--- src/rtl/vga_timing_gen.sv ---
// Parametrised VGA timing generator: pixel-clock divider, h/v counters and registered sync/blank decode.
// Optional frame counter is built when VGA_TIMING_FRAME_CNT_EN is defined; otherwise frame_cnt is tied to 0.
module vga_timing_gen #(
    parameter int H_ACTIVE = 640,
    parameter int H_FP     = 16,
    parameter int H_SYNC   = 96,
    parameter int H_BP     = 48,
    parameter int V_ACTIVE = 480,
    parameter int V_FP     = 10,
    parameter int V_SYNC   = 2,
    parameter int V_BP     = 33,
    parameter int HS_POL   = 0,
    parameter int VS_POL   = 0,
    parameter int PIX_DIV  = 1,
    parameter int X_W      = 10,
    parameter int Y_W      = 10,
    parameter int FRAME_W  = 8
) (
    input  logic               clock,
    input  logic               rst_n,
    output logic               pix_en,
    output logic               hs,
    output logic               vs,
    output logic               active,
    output logic               hblank,
    output logic               vblank,
    output logic [X_W-1:0]     x,
    output logic [Y_W-1:0]     y,
    output logic               line_start,
    output logic               frame_start,
    output logic [FRAME_W-1:0] frame_cnt
);

    localparam int H_TOTAL = H_ACTIVE + H_FP + H_SYNC + H_BP;
    localparam int V_TOTAL = V_ACTIVE + V_FP + V_SYNC + V_BP;
    localparam int DIV_W   = (PIX_DIV > 1) ? $clog2(PIX_DIV) : 1;

    localparam logic [DIV_W-1:0] DIV_LAST = DIV_W'(PIX_DIV - 1);
    localparam logic [X_W-1:0]   H_LAST   = X_W'(H_TOTAL - 1);
    localparam logic [X_W-1:0]   H_ACT    = X_W'(H_ACTIVE);
    localparam logic [X_W-1:0]   HS_START = X_W'(H_ACTIVE + H_FP);
    localparam logic [X_W-1:0]   HS_END   = X_W'(H_ACTIVE + H_FP + H_SYNC);
    localparam logic [Y_W-1:0]   V_LAST   = Y_W'(V_TOTAL - 1);
    localparam logic [Y_W-1:0]   V_ACT    = Y_W'(V_ACTIVE);
    localparam logic [Y_W-1:0]   VS_START = Y_W'(V_ACTIVE + V_FP);
    localparam logic [Y_W-1:0]   VS_END   = Y_W'(V_ACTIVE + V_FP + V_SYNC);
    localparam logic             HS_ON    = (HS_POL != 0);
    localparam logic             VS_ON    = (VS_POL != 0);

    // Back porches must be non-empty so the reset position decodes as blanking.
    if (H_BP == 0 || V_BP == 0 || H_SYNC == 0 || V_SYNC == 0 || PIX_DIV == 0) begin : g_bad_segment
        $error("vga_timing_gen: H_BP, V_BP, H_SYNC, V_SYNC and PIX_DIV must all be non-zero");
    end
    if (longint'(H_TOTAL) > (64'd1 << X_W) || longint'(V_TOTAL) > (64'd1 << Y_W)) begin : g_bad_width
        $error("vga_timing_gen: counter width too small for H_TOTAL/V_TOTAL");
    end

    logic [DIV_W-1:0] r_div;
    logic [X_W-1:0]   r_hcount;
    logic [Y_W-1:0]   r_vcount;
    logic             r_pix_en;
    logic             r_hs;
    logic             r_vs;
    logic             r_active;
    logic             r_hblank;
    logic             r_vblank;
    logic [X_W-1:0]   r_x;
    logic [Y_W-1:0]   r_y;
    logic             r_line_start;
    logic             r_frame_start;

    logic             w_tick;
    logic             w_h_wrap;
    logic [X_W-1:0]   w_h_next;
    logic [Y_W-1:0]   w_v_next;
    logic             w_h_act;
    logic             w_v_act;
    logic             w_hs_on;
    logic             w_vs_on;
    logic             w_line_start;
    logic             w_frame_start;

    // Decode operates on the position the counters are about to take, so outputs share the counter edge.
    always_comb begin
        w_tick        = (r_div == DIV_LAST);
        w_h_wrap      = (r_hcount == H_LAST);
        w_h_next      = w_h_wrap ? '0 : r_hcount + 1'b1;
        w_v_next      = r_vcount;
        if (w_h_wrap) begin
            w_v_next  = (r_vcount == V_LAST) ? '0 : r_vcount + 1'b1;
        end
        w_h_act       = (w_h_next < H_ACT);
        w_v_act       = (w_v_next < V_ACT);
        w_hs_on       = (w_h_next >= HS_START) && (w_h_next < HS_END);
        w_vs_on       = (w_v_next >= VS_START) && (w_v_next < VS_END);
        w_line_start  = w_tick && (w_h_next == '0);
        w_frame_start = w_line_start && (w_v_next == '0);
    end

    always_ff @(posedge clock or negedge rst_n) begin
        if (!rst_n) begin
            r_div         <= '0;
            r_hcount      <= H_LAST;
            r_vcount      <= V_LAST;
            r_pix_en      <= 1'b0;
            r_hs          <= ~HS_ON;
            r_vs          <= ~VS_ON;
            r_active      <= 1'b0;
            r_hblank      <= 1'b1;
            r_vblank      <= 1'b1;
            r_x           <= '0;
            r_y           <= '0;
            r_line_start  <= 1'b0;
            r_frame_start <= 1'b0;
        end else begin
            r_div         <= w_tick ? '0 : r_div + 1'b1;
            r_pix_en      <= w_tick;
            r_line_start  <= w_line_start;
            r_frame_start <= w_frame_start;
            if (w_tick) begin
                r_hcount  <= w_h_next;
                r_vcount  <= w_v_next;
                r_hs      <= w_hs_on ? HS_ON : ~HS_ON;
                r_vs      <= w_vs_on ? VS_ON : ~VS_ON;
                r_active  <= w_h_act && w_v_act;
                r_hblank  <= !w_h_act;
                r_vblank  <= !w_v_act;
                r_x       <= (w_h_act && w_v_act) ? w_h_next : '0;
                r_y       <= (w_h_act && w_v_act) ? w_v_next : '0;
            end
        end
    end

`ifdef VGA_TIMING_FRAME_CNT_EN
    logic [FRAME_W-1:0] r_frame_cnt;

    always_ff @(posedge clock or negedge rst_n) begin
        if (!rst_n) begin
            r_frame_cnt <= '0;
        end else if (w_frame_start) begin
            r_frame_cnt <= r_frame_cnt + 1'b1;
        end
    end

    assign frame_cnt = r_frame_cnt;
`else
    assign frame_cnt = '0;
`endif

    assign pix_en      = r_pix_en;
    assign hs          = r_hs;
    assign vs          = r_vs;
    assign active      = r_active;
    assign hblank      = r_hblank;
    assign vblank      = r_vblank;
    assign x           = r_x;
    assign y           = r_y;
    assign line_start  = r_line_start;
    assign frame_start = r_frame_start;

endmodule
--- config.mk ---
export PLATFORM = asap7
export DESIGN_NAME = vga_timing_gen
export DESIGN_NICKNAME = d
export VERILOG_FILES = /design/src/rtl/vga_timing_gen.sv
export SDC_FILE = /design/constraint.sdc
export NUM_CORES = 1
export LEC_CHECK = 0
export ABC_CLOCK_PERIOD_IN_PS = 320
export BUFFER_PORTS_ARGS = -buffer_cell BUFx2_ASAP7_75t_R
export CAP_MARGIN = 20
export CORE_ASPECT_RATIO = 0.75
export CORE_MARGIN = 3
export CORE_UTILIZATION = 40
export CORNER = TC
export DETAILED_ROUTE_END_ITERATION = 16
export HOLD_SLACK_MARGIN = 10.0
export PLACE_DENSITY = 0.72
export SYNTH_ARGS = -nofsm -noshare
export SYNTH_HDL_FRONTEND = slang
export SYNTH_SLANG_ARGS = --single-unit
--- constraint.sdc ---
# times in ps, capacitances in fF
create_clock -name clock -period 320 [get_ports clock]
set_input_delay 0 -clock clock [delete_from_list [all_inputs] [get_ports clock]]
set_output_delay 0 -clock clock [all_outputs]
set_load 0.5 [all_outputs]
==> results of run 1 <==
## layout by cell type, fill, tap and decap left out
cell type	instances
OR5x1	8
AND3x2	1
INVx3	1
TIEHIx1	48
AND2x4	19
AND5x1	1
OR4x1	3
AOI21x1	2
OA22x2	1
OR3x1	5
AND3x1	3
BUFx2	38
DFFASRHQNx1	47
INVx2	1
BUFx3	33
AND4x1	3
NAND3x1	1
OA21x2	6
AND2x2	5
OAI21x1	2
TIELOx1	9
INVx1	35
BUFx10	1
XNOR2x2	4
BUFx6f	6
XNOR2x1	1
NOR2x1	9
AO21x1	3
XOR2x2	6
OAI22x1	1
OR2x2	6
NAND2x1	6
OR3x2	1
INVx5	1
NOR3x1	2
## cells by family after synthesis
kind of cell,synth area share
DFF,0.5519
and+or+nand+nor,0.2502
buffers and inverters,0.08943
AOI/OAI and AO/OA,0.05059
other,0.002710
xor gates and xnor gates,0.05510
## worst min-delay path, stage by stage
cell and delay (ps):
BUFx2 13, BUFx2 16, BUFx2 16, BUFx2 17
BUFx2 18, BUFx3 31
## power by group
group | switching, W | internal (W)
clock network | 0.0000576 | 0.0000325
registers | 0.0000000515 | 0.000104
logic | 0.00000833 | 0.00000138
## sequential cells by signal (all words and copies together), names as in the netlist, 9 cells and up
name / flops
y: 9
x: 10
r_vcount: 10
r_hcount: 10
## Yosys cell counts
master | number | area share
OAI22x1 | 1 | 0.0045
OA22x2 | 1 | 0.0045
BUFx6f | 2 | 0.0090
AND2x4 | 19 | 0.086
NOR3x1 | 2 | 0.0099
OR5x1 | 8 | 0.029
AND4x1 | 3 | 0.0095
XOR2x2 | 6 | 0.030
BUFx3 | 1 | 0.0027
AND3x2 | 1 | 0.0032
NOR2x1 | 9 | 0.024
AOI21x1 | 2 | 0.0072
OR3x1 | 6 | 0.016
OA21x2 | 6 | 0.019
NAND2x1 | 6 | 0.016
XNOR2x1 | 1 | 0.0054
INVx1 | 35 | 0.047
TIELOx1 | 1 | 0.0014
BUFx4f | 1 | 0.0036
TIEHIx1 | 1 | 0.0014
AO21x1 | 3 | 0.0081
NAND3x1 | 1 | 0.0050
DFFASRHQNx1 | 47 | 0.55
AND5x1 | 1 | 0.0036
XNOR2x2 | 4 | 0.020
AND2x2 | 5 | 0.014
OR4x1 | 3 | 0.0095
BUFx2 | 11 | 0.025
INVx2 | 1 | 0.0018
OAI21x1 | 2 | 0.0072
OR2x2 | 6 | 0.016
AND3x1 | 3 | 0.0081
## through the flow
| stage | worst slack, ps | utilization | std cells | TNS (ps) | hold slack, ps |
|---|---|---|---|---|---|
| after detailed placement | -13.24 | 0.5393 | 358 | -230.7 | 33.29 |
| after global placement | -8.437 | 0.5393 | 358 | -150.4 | 32.49 |
| after global routing | -23.62 | 0.5571 | 373 | -431.4 | 14.26 |
| final | -16.81 | 0.5571 | 373 | -283.5 | 15.90 |
| after CTS | -17.58 | 0.5559 | 372 | -279.9 | 14.64 |
| after floorplan | -33.64 | - | 254 | -646.0 | -26.67 |
## layer usage
layer | part of all wire | routed length (um) | vias up
M1 | - | - | 792
M2 | 0.35 | 207 | 1084
M3 | 0.52 | 309 | 104
M4 | 0.10 | 60 | 26
M5 | 0.019 | 11 | 0
M6 | 0 | 0 | 0
M7 | 0 | 0 | -
## path summary, 6_finish.rpt
kind	start	end	slack [ps]
max reg2reg	r_vcount[4]	y[2]	-17
max	r_vcount[4]	y[2]	-17
min reg2reg	r_hcount[0]	r_hcount[0]	70
max in group asynchronous	rst_n	r_hcount[9]	208
min	rst_n	pix_en	16
min in group clock	r_hcount[0]	r_hcount[0]	70
## layout make-up
type                       instances  share of cell area
clock inverter                     2            0.004177
tap                               54             0.03759
clock buffer                       6             0.01357
timing repair buffer              72              0.1472
tie                               57             0.05952
multi-input combinational         99              0.2746
inverter                          36             0.03794
sequential                        47              0.4253
## repair_timing
action                                  in CTS  in global routing
hold buffers                                 5                  0
endpoints found under the hold margin       32                  0
setup buffers                                1                  1
pin swaps                                    9                  7
endpoints found under the setup margin      22                 23
==> run summary, run 1 <==
Clock transition at path regs: 45 ps
number of buffers created by CTS: 5
Iter 0 DRT Violations: 44
period utilisation layout: 1.053
area of the multi-input gates: 11.50 um^2
Crit. path cell count: 7
Power, Total: 0.0002043 W
final antenna-violating net count: 0
Final Setup Violations: 21
Most Crowded Layer GR: M3
CP max FO: 11
Worst EP required: 377 ps
share of cells above drive strength 1: 0.4075
Max Slew Vio Count: 0
WP data arrival: 394 ps
fin area: 41.89 um^2
IO buf count: 28
die height: 13.78 um
grt M4 use: 0.01796
R2R depth: 7
CP max-delay cell: DFFASRHQNx1
DRT Pass-1 Iters: 4
All-Layer GR Usage: 0.03249
drt wl/cell: 1.579 um
Critical path buffers and inverters: 1
Ports: 38
core area: 75.19 um^2
P&R area growth vs syn: 29.77%
clock root buffer: BUFx2
cell repeated most along the worst path: OR5x1
min-delay worst type: in -> async
worst skew pair latency: 58 ps
post-synthesis cell type count: 32
final WL: 589 um
first-pass GRT wire length: 938 um
Max clock buf depth: 2
Power Dens Cells: 4877 nW/um^2
element type at the critical path start: register
via count: 2006
CTS tree: done
GR Util M2: 0.06504
post-synth design cell area: 32.28 um^2
HPWL Detailed: 478.8 um
nets@finish: 320
Initial Util: 0.4293
failing checks: negative setup slack
RePlAce Congestion: 0.5336
M3 usage: 0.06855
max_cap viols: 0
setup ws final: -16.81 ps
post-route DRC violation count: 0
slowest stage delay, CP: 75 ps
status: complete, but fails checks
Die W: 16.37 um
CP endpoint kind: register
FF+latch count, synth: 47
Max transition margin: 0.4912
worst slew pin tran: 162.8 ps
cell family with most CP delay: simple AND/OR/NAND/NOR gates
peak supply drop: 0.001546 V
cell count after synthesis: 199
clock skew: 6.674 ps
Diodes inserted: 0
Ys Warns: 1
Resize count post-CTS: 0
largest net degree at the start of global routing: 33
Hold Fails Final Rpt: 0
placed cell areas: 40.55 um^2
die area: 225.6 um^2
fin crit period: 336.8 ps
remaining global-route overflow: 0
f_max: 2969 MHz
total clock sinks: 47
Layout fillers: 392
Sequential Area: 17.82 um^2
syn_area_per_cell: 0.1622 um^2
# rows: 27
H-tree Lvls: 2
kind of critical path: reg -> reg
sequential fraction of the synthesis area: 0.5519
RSZ-0062 raised after global routing: true
Leakage Power: 39.30 nW
vias in the first global route: 1927
vias per cell: 5.378
CP Cell Sequence: OR5x1, OR5x1, XNOR2x1, OR4x1, AND3x2, BUFx6f, AND2x4
Note: power is estimated with default switching activity, not from simulation.
==> run 2, diff against run 1 <==
--- a/config.mk
+++ b/config.mk
@@ -5,7 +5,7 @@
 export SDC_FILE = /design/constraint.sdc
 export NUM_CORES = 1
 export LEC_CHECK = 0
-export ABC_CLOCK_PERIOD_IN_PS = 320
+export ABC_CLOCK_PERIOD_IN_PS = 350
 export BUFFER_PORTS_ARGS = -buffer_cell BUFx2_ASAP7_75t_R
 export CAP_MARGIN = 20
 export CORE_ASPECT_RATIO = 0.75
@@ -14,7 +14,7 @@
 export CORNER = TC
 export DETAILED_ROUTE_END_ITERATION = 16
 export HOLD_SLACK_MARGIN = 10.0
-export PLACE_DENSITY = 0.72
+export PLACE_DENSITY = 0.7
 export SYNTH_ARGS = -nofsm -noshare
 export SYNTH_HDL_FRONTEND = slang
 export SYNTH_SLANG_ARGS = --single-unit
==> constraint.sdc (replaced) <==
# times in ps, capacitances in fF
create_clock -name clock -period 350 [get_ports clock]
set_input_delay 0 -clock clock [delete_from_list [all_inputs] [get_ports clock]]
set_output_delay 0 -clock clock [all_outputs]
set_load 0.5 [all_outputs]
==> run 2 against run 1 <==
Net effect: the flow now finishes without violations; power is 7.8% lower; register-to-register slack better by 23 ps; hold slack better by 0.85 ps; highest routed layer unchanged; routed wire length is 0.17% higher; fmax is 2.1% lower; critical path depth stayed put; global-route usage hardly changed; sequential share of layout area is 1.3 points higher; core utilization is 1.7 points lower; count of clock-buffer cells in the layout is 2 higher; clock skew is 0.47 ps lower; largest power group unchanged.
==> run summary, run 2 (synthesis gave the netlist of run 1 again) <==
Critical path buffers and inverters: 1 (unchanged)
element type at the critical path start: register
Layout fillers: 423 (+7.9%)
CTS tree: done
HPWL Detailed: 452.3 um (-5.5%)
worst reg2reg startpoint: r_hcount[4]
nets@finish: 308 (-3.8%)
cell repeated most along the worst path: OR5x1
Power Dens Cells: 4636 nW/um^2 (-4.9%)
remaining global-route overflow: 0 (unchanged)
cell family with most CP delay: simple AND/OR/NAND/NOR gates
clock skew: 6.199 ps (-0.4747 ps)
vias per cell: 5.526 (+2.8%)
RSZ-0062 raised after global routing: false
Max transition margin: 0.6604 (+0.1692)
All-Layer GR Usage: 0.03204 (-0.0004481)
share of cells above drive strength 1: 0.3844 (-0.02316)
area of the multi-input gates: 11.50 um^2 (unchanged)
post-route DRC violation count: 0 (unchanged)
Initial Util: 0.4293 (unchanged)
DRT Pass-1 Iters: 6 (+2)
peak supply drop: 0.001722 V (+11%)
min-delay worst type: in -> async
Diodes inserted: 0 (unchanged)
die area: 225.6 um^2 (unchanged)
Ports: 38 (unchanged)
Power, Total: 0.0001884 W (-7.8%)
clock root buffer: BUFx2
slowest stage delay, CP: 71 ps (-4 ps)
total negative slack: 0 ps (+283.5 ps)
Die W: 16.37 um (unchanged)
CP endpoint kind: register
RePlAce Congestion: 0.5154 (-3.4%)
f_max: 2907 MHz (-2.1%)
final antenna-violating net count: 0 (unchanged)
most frequent cells in the layout: TIEHIx1, DFFASRHQNx1, BUFx2
final WL: 590 um (+0.17%)
worst skew pair latency: 56 ps (-2 ps)
WP data arrival: 398 ps (+5 ps)
Max clock buf depth: 2 (unchanged)
Iter 0 DRT Violations: 29 (-34%)
most common cell after layout, fill and taps aside: TIEHIx1
Max Slew Vio Count: 0 (unchanged)
IO buf count: 28 (unchanged)
Clock transition at path regs: 39 ps (-7 ps)
kind of critical path: reg -> reg
Hold Fails Final Rpt: 0 (unchanged)
Final Setup Violations: 0 (-100%)
CP Cell Sequence: OR5x1, OR5x1, XNOR2x1, OR4x1, AND3x2, BUFx6f, AND2x4
Leakage Power: 35.87 nW (-8.7%)
die height: 13.78 um (unchanged)
CP max FO: 11 (unchanged)
worst slew pin tran: 108.7 ps (-54.14 ps)
P&R area growth vs syn: 25.88%
Worst EP required: 404 ps (+28 ps)
total clock sinks: 47 (unchanged)
CP Launch Point: r_hcount[4]
number of buffers created by CTS: 5 (unchanged)
final hold slack: 16.75 ps (+0.8457 ps)
first-pass GRT wire length: 942 um (+0.43%)
drt wl/cell: 1.634 um (+3.5%)
period utilisation layout: 0.9828 (-0.06971)
largest net degree at the start of global routing: 25 (-24%)
H-tree Lvls: 2 (unchanged)
max_cap viols: 0 (unchanged)
CP max-delay cell: DFFASRHQNx1
# rows: 27 (unchanged)
status: finished clean
core area: 75.19 um^2 (unchanged)
Sequential Area: 17.82 um^2 (unchanged)
vias in the first global route: 1892 (-1.8%)
fin crit period: 344.0 ps (+7.177 ps)
via count: 1995 (-0.55%)
==> run 2: cell count changes in the layout (fill, tap and decap cells not counted), sizes merged <==
cell	previous run	this run
BUF	78	68
INV	38	36
==> run 2: layout make-up <==
type / count / share of cell area
tie: 57 / 0.06136
sequential: 47 / 0.4385
multi-input combinational: 99 / 0.2831
tap: 54 / 0.03875
timing repair buffer: 60 / 0.1198
clock buffer: 8 / 0.01938
inverter: 36 / 0.03911
==> run 2: what timing repair did <==
item	in CTS	in global routing
hold endpoints to repair	38	0
hold buffers	6	0
gates resized for setup	1	0
pin swaps	1	10
setup endpoints to repair	19	20
setup buffers	1	7
==> run 2: report_power, final <==
part	total, W	internal [W]	switching (W)	leakage [nW]
registers	0.0000956	0.0000955	0.0000000446	7.28
logic	0.00000915	0.00000140	0.00000773	27.7
clock network	0.0000836	0.0000365	0.0000472	0.887
total	0.000188	0.000133	0.0000550	35.9
==> run 2: stage by stage <==
step	instance area [um^2]	util	setup slack, ps	instances
final	40.63	0.5404	6.010	361
after global routing	40.63	0.5404	0.03753	361
after CTS	40.02	0.5323	1.824	354
after detailed placement	38.70	0.5146	2.209	339
after global placement	38.70	0.5146	7.064	339
after floorplan	34.69	-	-3.698	254
==> run 2: worst paths after layout <==
check,end,slack [ps],depth (start not counted)
max in group asynchronous,hs,259,6
worst max register to register,x[8],6,7
min in group clock,r_hcount[0],71,1
worst min-delay path,y[6],17,6
worst max-delay path,x[8],6,7
worst min register to register,r_hcount[0],71,1
==> run 2: worst min-delay path: stages <==
cell and delay [ps]:
BUFx2 13, BUFx2 16, BUFx2 16, BUFx2 16
BUFx2 20, BUFx3 26
==> run 2: per-layer routing <==
layer | track usage | part of all wire | wire (um)
M7 | 0 | 0 | 0
M6 | 0 | 0 | 0
M5 | 0.006265 | 0.029 | 17
M4 | 0.01727 | 0.095 | 56
M3 | 0.06335 | 0.49 | 287
M2 | 0.06859 | 0.39 | 228
==> run 3, diff against run 2 <==
--- a/config.mk
+++ b/config.mk
@@ -15,6 +15,7 @@
 export DETAILED_ROUTE_END_ITERATION = 16
 export HOLD_SLACK_MARGIN = 10.0
 export PLACE_DENSITY = 0.7
+export SETUP_SLACK_MARGIN = 40.0
 export SYNTH_ARGS = -nofsm -noshare
 export SYNTH_HDL_FRONTEND = slang
 export SYNTH_SLANG_ARGS = --single-unit
==> run 3 against run 2 <==
Net effect: non-clock buffer count shrank 3; setup slack gained 9.1 ps; fmax grew 2.7%; sequential share of layout area grew 0.27 points; count of clock-buffer cells in the layout is the same; cell count shrank 0.83%; via count shrank 0.40%; largest cell class unchanged.
==> run summary, run 3 (synthesis gave the netlist of run 1 again) <==
RSZ-0062 raised after global routing: true
WP data arrival: 375 ps (-23 ps)
CP endpoint kind: register
via count: 1987 (-0.40%)
most frequent cells in the layout: TIEHIx1, DFFASRHQNx1, BUFx2
worst reg2reg startpoint: r_hcount[0]
element type at the critical path start: register
All-Layer GR Usage: 0.03228 (+0.0002352)
period utilisation layout: 0.9567 (-0.02613)
DRT Pass-1 Iters: 4 (-2)
final hold slack: 19.28 ps (+2.531 ps)
largest net degree at the start of global routing: 25 (unchanged)
CP max FO: 10 (-1)
drt wl/cell: 1.673 um (+2.4%)
kind of critical path: reg -> reg
Initial Util: 0.4293 (unchanged)
f_max: 2986 MHz (+2.7%)
Layout fillers: 417 (-1.4%)
Die W: 16.37 um (unchanged)
core area: 75.19 um^2 (unchanged)
Max clock buf depth: 2 (unchanged)
total negative slack: 0 ps (unchanged)
max_cap viols: 0 (unchanged)
Worst R2R Setup Slack: 15 ps (+9 ps)
RePlAce Congestion: 0.5224 (+1.4%)
non-filler cells, final: 358 (-0.83%)
final WL: 599 um (+1.5%)
Diodes inserted: 0 (unchanged)
placed cells: 341 (+0.59%)
Clock transition at path regs: 39 ps (about the same)
first-pass GRT wire length: 942 um (unchanged)
total clock sinks: 47 (unchanged)
post-route DRC violation count: 0 (unchanged)
HPWL Detailed: 459.4 um (+1.6%)
CTS tree: done
remaining global-route overflow: 0 (unchanged)
worst skew pair latency: 55 ps (about the same)
nets@finish: 305 (-0.97%)
WL M2: 228 um (unchanged)
placed cell areas: 38.88 um^2 (+0.49%)
fin crit period: 334.8 ps (-9.146 ps)
vias in the first global route: 1873 (-1.0%)
# rows: 27 (unchanged)
Routed M3 length: 294 um (+2.4%)
number of buffers created by CTS: 5 (unchanged)
clock root buffer: BUFx2
setup ws final: 15.16 ps (+9.146 ps)
vias per cell: 5.550 (+0.43%)
Max Slew Vio Count: 0 (unchanged)
M4 WL: 59 um (+5.4%)
Worst EP required: 391 ps (-14 ps)
worst slack at placement: 4.434 ps (+2.225 ps)
Leakage Power: 35.31 nW (-1.6%)
Final Setup Violations: 0 (unchanged)
die height: 13.78 um (unchanged)
die area: 225.6 um^2 (unchanged)
clock skew: 4.696 ps (-1.503 ps)
peak supply drop: 0.002165 V (+26%)
worst slew pin tran: 112.7 ps (+4.038 ps)
IO buf count: 28 (unchanged)
Ports: 38 (unchanged)
H-tree Lvls: 2 (unchanged)
most common cell after layout, fill and taps aside: TIEHIx1
Hold Fails Final Rpt: 0 (unchanged)
worst reg2reg endpoint: x[7]
fin area: 40.39 um^2 (-0.61%)
P&R area growth vs syn: 25.11%
R2R depth: 7 (unchanged)
share of cells above drive strength 1: 0.3816 (-0.002786)
final antenna-violating net count: 0 (unchanged)
status: finished clean
min-delay worst type: in -> async
Iter 0 DRT Violations: 58 (+100%)
Max transition margin: 0.6478 (-0.01262)
Power Dens Cells: 4683 nW/um^2 (+1.0%)
-- run 3: cell types whose count changed in the layout (fill, tap and decap cells not counted), sizes merged --
| cell | delta |
|---|---|
| BUF | -3 |
-- run 3: area by class of cell --
cell class	instances	area, um^2	area share
multi-input combinational	99	11.52	0.2852
tie	57	2.493	0.06173
tap	54	1.575	0.03899
sequential	47	17.82	0.4412
clock buffer	8	0.7873	0.01949
timing repair buffer	57	4.607	0.1141
inverter	36	1.589	0.03935
-- run 3: repair_timing --
action	CTS	global route
gates cloned	0	0
resized for setup	1	0
pin swaps	7	6
setup buffers	3	0
hold buffers	6	0
endpoints found under the setup margin	25	24
endpoints found under the hold margin	33	0
-- run 3: where the power goes --
part            total [W]  internal, W  switching, W
Sequential      0.0000956    0.0000955  0.0000000460
Clock           0.0000844    0.0000365     0.0000479
Combinational  0.00000918   0.00000141    0.00000774
Total            0.000189     0.000133     0.0000557
-- run 3: per-layer routing --
layer  GRT usage  up-vias  share of wire
M7             0        -              0
M6             0        0              0
M5      0.006265        0          0.025
M4       0.01866       25          0.098
M3       0.06478      104           0.49
M2       0.06685     1097           0.38
M1             -      761              -
-- run 3: how the worst max path moves through the flow --
stage / start / end / slack [ps] / cells past startpoint
2_1_floorplan: r_hcount[0] / y[2] / -3 / 8
6_report: r_hcount[0] / x[7] / 15 / 7
3_5_place_dp: r_hcount[3] / x[6] / 4 / 7
5_1_grt: r_hcount[0] / x[7] / 4 / 7
3_3_place_gp: r_hcount[3] / x[7] / 9 / 7
4_1_cts: r_hcount[1] / x[7] / 13 / 7
-- run 3: critical path, cell delays in order (launching register included) --
cell         delay, ps
DFFASRHQNx1         67
OR5x2               71
OR5x1               55
NAND2x1             20
OR3x1               23
AND3x2              34
BUFx6f              25
AND2x4              22
-- run 3: metrics by stage --
step / power [W] / util
after floorplan: 0.0001046 / -
after global placement: 0.0001069 / 0.5172
after detailed placement: 0.0001070 / 0.5172
after CTS: 0.0001904 / 0.5371
after global routing: 0.0001947 / 0.5371
final: 0.0001891 / 0.5371
